==> config.mk <==
export PLATFORM = ihp-sg13g2
export DESIGN_NAME = id_ex_register
export DESIGN_NICKNAME = d
export VERILOG_FILES = /design/src/rtl/id_ex_register.sv
export SDC_FILE = /design/constraint.sdc
export NUM_CORES = 1
export LEC_CHECK = 0
export BUFFER_PORTS_ARGS = -buffer_cell sg13g2_buf_2
export CAP_MARGIN = 25
export CORE_UTILIZATION = 50
export CTS_CLUSTER_DIAMETER = 100
export CTS_CLUSTER_SIZE = 6
export DETAILED_ROUTE_END_ITERATION = 16
export PLACE_DENSITY = 0.79
export SLEW_MARGIN = 20
export SYNTH_ARGS = -nofsm -noshare
export SYNTH_HDL_FRONTEND = slang
export SYNTH_SLANG_ARGS = --single-unit
==> constraint.sdc <==
create_clock -name clk -period 0.99 [get_ports clk]
set_input_delay 0.099 -clock clk [delete_from_list [all_inputs] [get_ports clk]]
set_output_delay 0.099 -clock clk [all_outputs]
set_load 0.02 [all_outputs]
==> src/rtl/id_ex_register.sv <==
// Decode/execute pipeline boundary register.
// Holds, bubbles or loads the decoded bundle and flags load-use hazards.
module id_ex_register #(
  parameter int DATA_WIDTH     = 32,
  parameter int REG_ADDR_WIDTH = 5
) (
  input  logic                      clk,
  input  logic                      rstN,
  input  logic                      stall,
  input  logic                      flush,
  input  logic                      idValid,
  input  logic [DATA_WIDTH-1:0]     idPc,
  input  logic [DATA_WIDTH-1:0]     idRs1Data,
  input  logic [DATA_WIDTH-1:0]     idRs2Data,
  input  logic [DATA_WIDTH-1:0]     idImm,
  input  logic [REG_ADDR_WIDTH-1:0] idRs1Addr,
  input  logic [REG_ADDR_WIDTH-1:0] idRs2Addr,
  input  logic [REG_ADDR_WIDTH-1:0] idRdAddr,
  input  logic [1:0]                idAluControl,
  input  logic [2:0]                idFunc3,
  input  logic [6:0]                idFunc7,
  input  logic                      idAluSrc,
  input  logic                      idMemRead,
  input  logic                      idMemWrite,
  input  logic                      idRegWrite,
  input  logic                      idMemToReg,
  input  logic                      idBranch,
  input  logic                      idJump,
  output logic                      hazardStall,
  output logic                      exValid,
  output logic [DATA_WIDTH-1:0]     exPc,
  output logic [DATA_WIDTH-1:0]     exRs1Data,
  output logic [DATA_WIDTH-1:0]     exRs2Data,
  output logic [DATA_WIDTH-1:0]     exImm,
  output logic [REG_ADDR_WIDTH-1:0] exRs1Addr,
  output logic [REG_ADDR_WIDTH-1:0] exRs2Addr,
  output logic [REG_ADDR_WIDTH-1:0] exRdAddr,
  output logic [1:0]                exAluControl,
  output logic [2:0]                exFunc3,
  output logic [6:0]                exFunc7,
  output logic                      exAluSrc,
  output logic                      exMemRead,
  output logic                      exMemWrite,
  output logic                      exRegWrite,
  output logic                      exMemToReg,
  output logic                      exBranch,
  output logic                      exJump
);

  typedef struct packed {
    logic                      valid;
    logic [DATA_WIDTH-1:0]     pc;
    logic [DATA_WIDTH-1:0]     rs1_data;
    logic [DATA_WIDTH-1:0]     rs2_data;
    logic [DATA_WIDTH-1:0]     imm;
    logic [REG_ADDR_WIDTH-1:0] rs1_addr;
    logic [REG_ADDR_WIDTH-1:0] rs2_addr;
    logic [REG_ADDR_WIDTH-1:0] rd_addr;
    logic [1:0]                alu_control;
    logic [2:0]                func3;
    logic [6:0]                func7;
    logic                      alu_src;
    logic                      mem_read;
    logic                      mem_write;
    logic                      reg_write;
    logic                      mem_to_reg;
    logic                      branch;
    logic                      jump;
  } id_ex_t;

  id_ex_t d;
  id_ex_t q;
  id_ex_t nxt;

  assign d.valid       = idValid;
  assign d.pc          = idPc;
  assign d.rs1_data    = idRs1Data;
  assign d.rs2_data    = idRs2Data;
  assign d.imm         = idImm;
  assign d.rs1_addr    = idRs1Addr;
  assign d.rs2_addr    = idRs2Addr;
  assign d.rd_addr     = idRdAddr;
  assign d.alu_control = idAluControl;
  assign d.func3       = idFunc3;
  assign d.func7       = idFunc7;
  assign d.alu_src     = idAluSrc;
  assign d.mem_read    = idMemRead;
  assign d.mem_write   = idMemWrite;
  assign d.reg_write   = idRegWrite;
  assign d.mem_to_reg  = idMemToReg;
  assign d.branch      = idBranch;
  assign d.jump        = idJump;

  // rs2 is compared even when the consumer does not read it
  assign hazardStall = idValid & q.valid & q.mem_read
                     & (q.rd_addr != '0)
                     & ((q.rd_addr == idRs1Addr)
                      | (q.rd_addr == idRs2Addr));

  // flush overrides a frozen pipeline; an all-zero bundle is ADD x0
  always_comb begin
    nxt = d;
    if (flush)
      nxt = '0;
    else if (stall)
      nxt = q;
    else if (hazardStall)
      nxt = '0;
  end

  always_ff @(posedge clk or negedge rstN) begin
    if (!rstN)
      q <= '0;
    else
      q <= nxt;
  end

  assign exValid      = q.valid;
  assign exPc         = q.pc;
  assign exRs1Data    = q.rs1_data;
  assign exRs2Data    = q.rs2_data;
  assign exImm        = q.imm;
  assign exRs1Addr    = q.rs1_addr;
  assign exRs2Addr    = q.rs2_addr;
  assign exRdAddr     = q.rd_addr;
  assign exAluControl = q.alu_control;
  assign exFunc3      = q.func3;
  assign exFunc7      = q.func7;
  assign exAluSrc     = q.alu_src;
  assign exMemRead    = q.mem_read;
  assign exMemWrite   = q.mem_write;
  assign exRegWrite   = q.reg_write;
  assign exMemToReg   = q.mem_to_reg;
  assign exBranch     = q.branch;
  assign exJump       = q.jump;

endmodule
* Yosys cells after proc, flatten, opt, wreduce, memory -nomap -nowiden
Cells that the tools add are included.
** Operators by class
- Reduce and logical (&&, ||, !) cells :: 1
- Bitwise operators :: 5
- Mux-type cells :: 3
- Equality and inequality tests :: 3
** Operators with widths (number)
- two-way mux 163 bit :: 3
- == test 5 bit :: 2
- nonzero test 5 bit :: 1
- AND 1 bit :: 4
- != test 2 x 1 -> 1 bit (second input constant) :: 1
- bitwise OR 1 bit :: 1
** Storage, ports and cells
- Bits in registers :: 163
- Output and inout port bits :: 164

* Longest topological paths before layout
Gate-level depths: netlist (run 1).
- Word-level depth :: 7
- Mapped depth :: 8

* Worst setup path after synthesis (run 1)
Ideal clock, no wire load.
- Path type :: reg2out
- Start point :: reg q (netlist bit exRdAddr[4])
- End point :: out hazardStall
- Path buffers :: 2
- Cell stages (with the launch flop) :: 7
- Path slack :: -0.135 ns
- Arrival :: 1.026 ns
- Path through :: dfrbpq_1 -> xor2_1 -> nor3_2 -> buf_16 -> buf_16 -> a22oi_1 -> nor2_1
** Between the ends
- Word-level cells in the longest chain between the ends :: 3
- Elaborated cells between the ends (all ways) :: 6
- Classes of those cells :: eq/ne: 2; bitwise: 3; reduce/logical: 1
** Ends and longest elaborated chain
- start: declaration :: RTL line 72 : id_ex_t q;
- start signal: assignment :: RTL line 115 : q <= nxt;
- == test 5 bit, or another cell as far along :: RTL line 97 : & ((q.rd_addr == idRs1Addr)
- bitwise OR 1 bit or AND 1 bit (tied branches) :: RTL line 98, 96
- AND 1 bit * :: RTL line 97
- end: declaration :: RTL line 29 : output logic hazardStall,
Every way passes the cells marked *; elsewhere a longest branch is shown, timed or not.

* Worst setup path in the final report (run 1)
- Start point :: reg q (netlist bit exRdAddr[1])
- End point :: out hazardStall
The elaborated chain is that of the path after synthesis.

==> results of run 1 <==
state kept, by name (all words and copies together), names as in the netlist, 2 cells and up:
signal and cells:
exImm 32, exPc 32, exRs1Data 32, exRs2Data 32, exFunc7 7, exRdAddr 5
exRs1Addr 5, exRs2Addr 5, exFunc3 3, exAluControl 2
stage by stage:
| stage | setup TNS [ps] | hold slack [ps] |
|---|---|---|
| final | -46350 | 18.3 |
| after global routing | -53720 | 6.69 |
| after CTS | -46650 | 0.443 |
| after detailed placement | -29340 | 336 |
| after global placement | -20220 | 330 |
| after floorplan | -5340 | 196 |
tightest hold or removal path, cell delays in order:
cell      delay (ps)
buf_2             70
nand3b_1          50
a221oi_1          40
nand2b_1          90
final timing paths:
check	endpoint	slack, ps	cells past startpoint	start
worst max-delay path	hazardStall	-460	7	exRdAddr[1]
worst min-delay path	exRdAddr[3]	20	4	idRdAddr[3]
worst max register to register	exRs2Data[1]	-360	9	exRdAddr[1]
worst min register to register	exPc[17]	340	2	exPc[17]
max in group asynchronous	exRs1Data[29]	240	5	rstN
min in group asynchronous	exFunc7[0]	380	3	rstN
synthesized netlist by cell type (2+ instances only):
library cell	number
buf_16	14
a221oi_1	163
dfrbpq_1	163
buf_4	14
nor2b_1	7
nor3_2	2
buf_8	50
inv_1	163
nor3_1	163
nand2b_1	163
nand3b_1	163
buf_1	47
xor2_1	10
nor2_2	3
a22oi_1	164
buf_2	57
metal layers:
metal,share of wire [%],track usage [%]
Metal5,0.11,0.0419
Metal4,12,2.93
Metal3,38,20.2
Metal2,50,41.1
timing repair:
action,CTS,global route
endpoints found under the setup margin,164,165
pin swaps,16,17
setup buffers,23,10
endpoints found under the hold margin,148,0
gates resized for setup,85,38
hold buffers,148,0
area by class of cell:
class / count / area, µm²
Inverter: 164 / 894
Clock buffer: 51 / 1520
Multi-Input combinational cell: 842 / 9500
Fill cell: 1538 / 9860
Timing Repair Buffer: 942 / 12200
Clock inverter: 3 / 16.3
Sequential cell: 163 / 7990
logic make-up after synthesis:
group                  synth area share [%]
AO/OA/AOI/OAI                          19.6
XOR/XNOR                              0.683
buffers and inverters                  17.7
flip-flops                             37.6
AND/OR/NAND/NOR                        24.4
power breakdown:
part	internal (mW)	switching (mW)	total (mW)
Combinational	2.93	2.72	5.65
Clock	4.82	2.33	7.15
Sequential	9.70	0.316	10.0
==> impl_results.md, run 1 <==
- Die area: between 50000 and 60000 µm²
- Hold Vio Cnt, Final: 0
- Pins over their fanout limit: 1
- Metal3 wire length: approximately 27000 µm
- CP required: ~900 ps
- TritonCTS buffer count: 49
- Placed Area: 26900 µm²
- Root Buffer: buf_8
- Routed WL: 70000 µm
- DP Wirelength: 48100 µm
- Worst-Margin Slew: 248 ps
- RSZ-0062 raised after global routing: true
- Total gr overflow: 0
- Crit path max-delay cell type: or4_1
- Synthesized instance count: 1351
- Register area share after synthesis: roughly 38%
- Num Clock Sinks: 163
- Yosys reg bits: between 150 and 200
- Largest net degree at the start of global routing: 17
- Post-Layout Cell Count: approximately 2200
- Routed vias/inst: 6.81
- First-pass GRT wire length: 105000 µm
- Max Clock Skew: 8.36 ps
- Maximum fanout along the worst path: 5
- Port buffer count: 330
- Outcome: finished with violations
- Longest Clk Path Bufs: 3
- CP bufs+invs: 4
- Cell chain of the critical path: or4_1 > o21ai_1 > buf_8 > buf_16 > buf_16 > nor2_2 > buf_8
- Ports: 331
- Commonest non-fill, non-tap cell in the layout: buf_2
- Worst vdd ir: 41100 µV
- Number of H-tree levels: 5
- Commonest non-fill, non-tap cells in the layout: buf_2, buf_1, inv_1
- Antenna diode count: 0
- Initial Util: 50.7%
- Hold Crit Class: in2reg
- Crit Path Category: reg2out
- MaxCap Viol Count: 0
- Final ANT Viol Nets: 0
- Share of cells above drive strength 1: 30.2%
- Vias: roughly 15000
- Worst skew pair latency: 370 ps
- Post-route clock period utilization: 146%
- Worst setup SP type: flop
- Pins Over Slew Limit: 0
- Rows: 54
- Post-route cell area: 32100 µm²
- Slew margin rel.: about nine tenths
- DRC Markers: 0
- Tapcell count: 0
- CORE AREA: about 42000 µm²
- Setup slack after layout: -456 ps
- Cells after DPL: approximately 1900
- Warnings from Yosys: 1
- Post-synth top flop: dfrbpq_1
- Post-layout util: 76.5%
- Post-layout nets: 2329
- Leak pwr: 1010 nW
- Cell Area, Synth: 21300 µm²
- Die span in x: about 240 µm
- Final setup vio count: 164
- Initial antenna violation count: 0
- Critical Path AT: 1350 ps
- Reg clk slew, reported paths: 30 ps
- DRT Pass-1 Iters: 5
- Height of the die: 241 µm
- Top post-synthesis cells by area: dfrbpq_1, a221oi_1, nand3b_1
- WL/cell: 32.3 µm
- Pwr/cell area: approximately 700 nW/µm²
- GPL Wtd Cong: 0.558
- Failing checks: max-fanout violations, negative setup slack
- DRT iter0 DRCs: 1763
- Synth cell types: 21
- CP max stage delay: approximately 230 ps
- Post-layout min period: 1450 ps
- Gr usage total: 15.4%
- Crit end category: output pin
- CTS tree: built
- Top delay family on crit path: buffers and inverters
- Mapped Nets: 1518
- Top cell type's share of synthesized area: 37.6%
- Area Overhead vs Synth: 50.9%
- Metal4 wire len: ~8400 µm
- WL Metal2: 34900 µm
- Synth area leader: dfrbpq_1
- Vias in the first global route: approximately 14000
- Pre-CTS setup slack: -367 ps
- Syn_area_per_cell: ~16 µm²
- Max frequency: 0.691 GHz
- Total Power: 22.8 mW
No activity file was read; power rests on OpenSTA's default activity.
==> inputs of run 2 (changes only) <==
==> constraint.sdc (replaced) <==
create_clock -name clk -period 0.99 [get_ports clk]
set_input_delay 0.297 -clock clk [delete_from_list [all_inputs] [get_ports clk]]
set_output_delay 0.297 -clock clk [all_outputs]
set_load 0.02 [all_outputs]
==> run 2 against run 1 <==
Net effect: the run still ends with max-fanout violations, negative setup slack unresolved; cell area shrank 8.7%; critical endpoint unchanged; power shrank 3.2%; flip-flop and latch count is the same.
==> impl_results.md, run 2 (same netlist as run 1, synthesis figures left out) <==
- First-pass GRT wire length: 93500 µm (-11%)
- DRC Markers: 0 (unchanged)
- Post-layout min period: 1550 ps (+105 ps)
- MaxCap Viol Count: 0 (unchanged)
- Metal3 wire length: 27600 µm (+3.9%)
- Sw frac: 23.1% (-0.38 points)
- CP bufs+invs: 3 (-1)
- CP dominant cell by count: buf_8
- DP Wirelength: 49000 µm (+1.9%)
- Commonest non-fill, non-tap cell in the layout: buf_2
- Largest net degree at the start of global routing: 17 (unchanged)
- Clock Power Share: 32.0% (+0.7 points)
- Final ANT Viol Nets: 0 (unchanged)
- Post-route clock period utilization: 157% (+11 points)
- CTS tree: built
- Filler cells: 1857 (+21%)
- Reg2reg start: exRdAddr[0]
- WL Metal2: 29100 µm (-17%)
- Final setup vio count: 189 (+15%)
- Rows: 54 (unchanged)
- Num Clock Sinks: 163 (unchanged)
- Worst skew pair latency: 370 ps (about the same)
- Maximum fanout along the worst path: 4 (-1)
- Leak pwr: 1100 nW (+8.7%)
- Pwr/cell area: 754 nW/µm² (+6.0%)
- Multi-input gate area: 9500 µm² (unchanged)
- Outcome: finished with violations
- Failing checks: max-fanout violations, negative setup slack
- Reg power frac: 45.3% (+1.4 points)
- Setup TNS: -60780 ps (-14420 ps)
- Worst-Margin Slew: 240 ps (-8.34 ps)
- Height of the die: 241 µm (unchanged)
- Register area: 7990 µm² (about the same)
- Root Buffer: buf_8
- Routed vias/inst: 6.65 (-2.2%)
- Worst r2r path cells: 11 (+2)
- CP required: 690 ps (-200 ps)
- Hold path depth: 4 (unchanged)
- Initial antenna violation count: 0 (unchanged)
- Crit path max-delay cell type: dfrbpq_2
- Initial Util: 50.7% (unchanged)
- Max Clock Skew: 5.70 ps (-2.66 ps)
- Ports: 331 (unchanged)
- Hold_ws: 167 ps (+148 ps)
- Post-layout nets: 2154 (-7.5%)
- Number of H-tree levels: 5 (unchanged)
- Metal4 wire len: 4700 µm (-44%)
- Die span in x: 241 µm (unchanged)
- Worst setup SP type: flop
- Worst reg2reg path endpoint: exRs1Data[25]
- Total gr overflow: 0 (unchanged)
- Crit end category: output pin
- Vias in the first global route: 13200 (-5.5%)
- Die area: 58200 µm² (unchanged)
- Pins Over Slew Limit: 0 (unchanged)
- Share of cells above drive strength 1: 34.1% (+3.9 points)
- CP startpoint: exRdAddr[3]
- Pins over their fanout limit: 1 (unchanged)
- Hold Crit Class: in2reg
- DRT iter0 DRCs: 1180 (-33%)
- Power Internal: 17.0 mW (-2.7%)
- Longest Clk Path Bufs: 3 (unchanged)
- TritonCTS buffer count: 49 (unchanged)
- Slew margin rel.: 90.4% (+0.33 points)
- Top delay family on crit path: buffers and inverters
- CP max stage delay: 190 ps (-40 ps)
- Cell chain of the critical path: buf_8 > xor2_1 > nor3_2 > buf_8 > a22oi_1 > nor2_2 > buf_8
- CP Depth: 7 (unchanged)
- Logic pwr share: 22.7% (-2.0 points)
- Antenna diode count: 0 (unchanged)
- RSZ-0062 raised after global routing: true
- Area Overhead vs Synth: 37.8%
- Worst Hold Path EP: exImm[3]
- CORE AREA: 41900 µm² (unchanged)
- WL/cell: 30.9 µm (-4.3%)
- GPL Wtd Cong: 0.585 (+4.8%)
- Gr usage total: 13.7% (-1.7 points)
- Commonest non-fill, non-tap cells in the layout: buf_2, inv_1, a22oi_1
- Max frequency: 0.645 GHz (-6.8%)
- R2r setup slk: -450 ps (-90 ps)
- Hold path start: idImm[3]
- Vias: 13200 (-10%)
- Port buffer count: 330 (unchanged)
- P_sw: 5.10 mW (-4.8%)
- Crit Path Category: reg2out
- DRT Pass-1 Iters: 5 (unchanged)
- Reg clk slew, reported paths: 30 ps (about the same)
- Worst vdd ir: 19900 µV (-52%)
- Hold Vio Cnt, Final: 0 (unchanged)
- Critical Path AT: 1250 ps (-100 ps)
- Tapcell count: 0 (unchanged)
- Setup slack after layout: -561 ps (-105 ps)
- Routed WL: 61500 µm (-12%)
## run 2: worst register-to-register path: cells and delay by family (launching register included)
kind / cells / stage delay (ps)
flops: 1 / 210
buf+inv: 7 / 580
simple gates: 2 / 210
xor+xnor: 1 / 120
compound gates: 1 / 190
## run 2: repair_timing
action / in CTS / in global routing
pin swaps: 62 / 52
resized for setup: 37 / 17
setup endpoints to repair: 274 / 327
hold buffers: 0 / 0
setup buffers: 11 / 0
## run 2: final cells by class
cell class,count,share of cell area [%]
clock inverter,3,0.0557
multi-input combinational,842,32.4
timing repair buffer,767,32.0
clock buffer,49,5.13
sequential,163,27.3
inverter,164,3.05
## run 2: routing by layer
metal / track usage, % / part of all wire, % / vias to the layer above
Metal2: 33.1 / 47 / 6066
Metal4: 0.948 / 7.6 / 6
Metal5: 0 / 0.086 / -
Metal1: - / - / 6366
Metal3: 22.0 / 45 / 791
## run 2: worst max path at each step
stage,to,slack [ps]
after CTS,hazardStall,-580
after floorplan,hazardStall,-320
final,hazardStall,-560
after detailed placement,exRs1Data[25],-540
after global routing,hazardStall,-660
after global placement,exRs1Data[12],-410
## run 2: through the flow
stage | instances | utilization, % | total power [mW] | setup slack [ps] | cell area [µm²]
floorplan | 1351 | - | 12.6 | -316 | 21400
finish | 1988 | 69.9 | 22.1 | -561 | 29300
global route | 1988 | 69.9 | 22.8 | -665 | 29300
CTS | 1988 | 69.6 | 22.0 | -581 | 29200
global placement | 1918 | 65.1 | 14.7 | -406 | 27300
detailed placement | 1925 | 65.3 | 14.8 | -540 | 27400
## run 2: power groups by stage
stage                     logic, mW  clock network (mW)  registers (mW)
after floorplan                2.23                   0            10.3
after global placement         4.62                   0            10.0
after detailed placement       4.77                   0            10.0
after CTS                      4.92                7.08            10.0
after global routing           5.34                7.39            10.0
final                          5.01                7.07            10.0
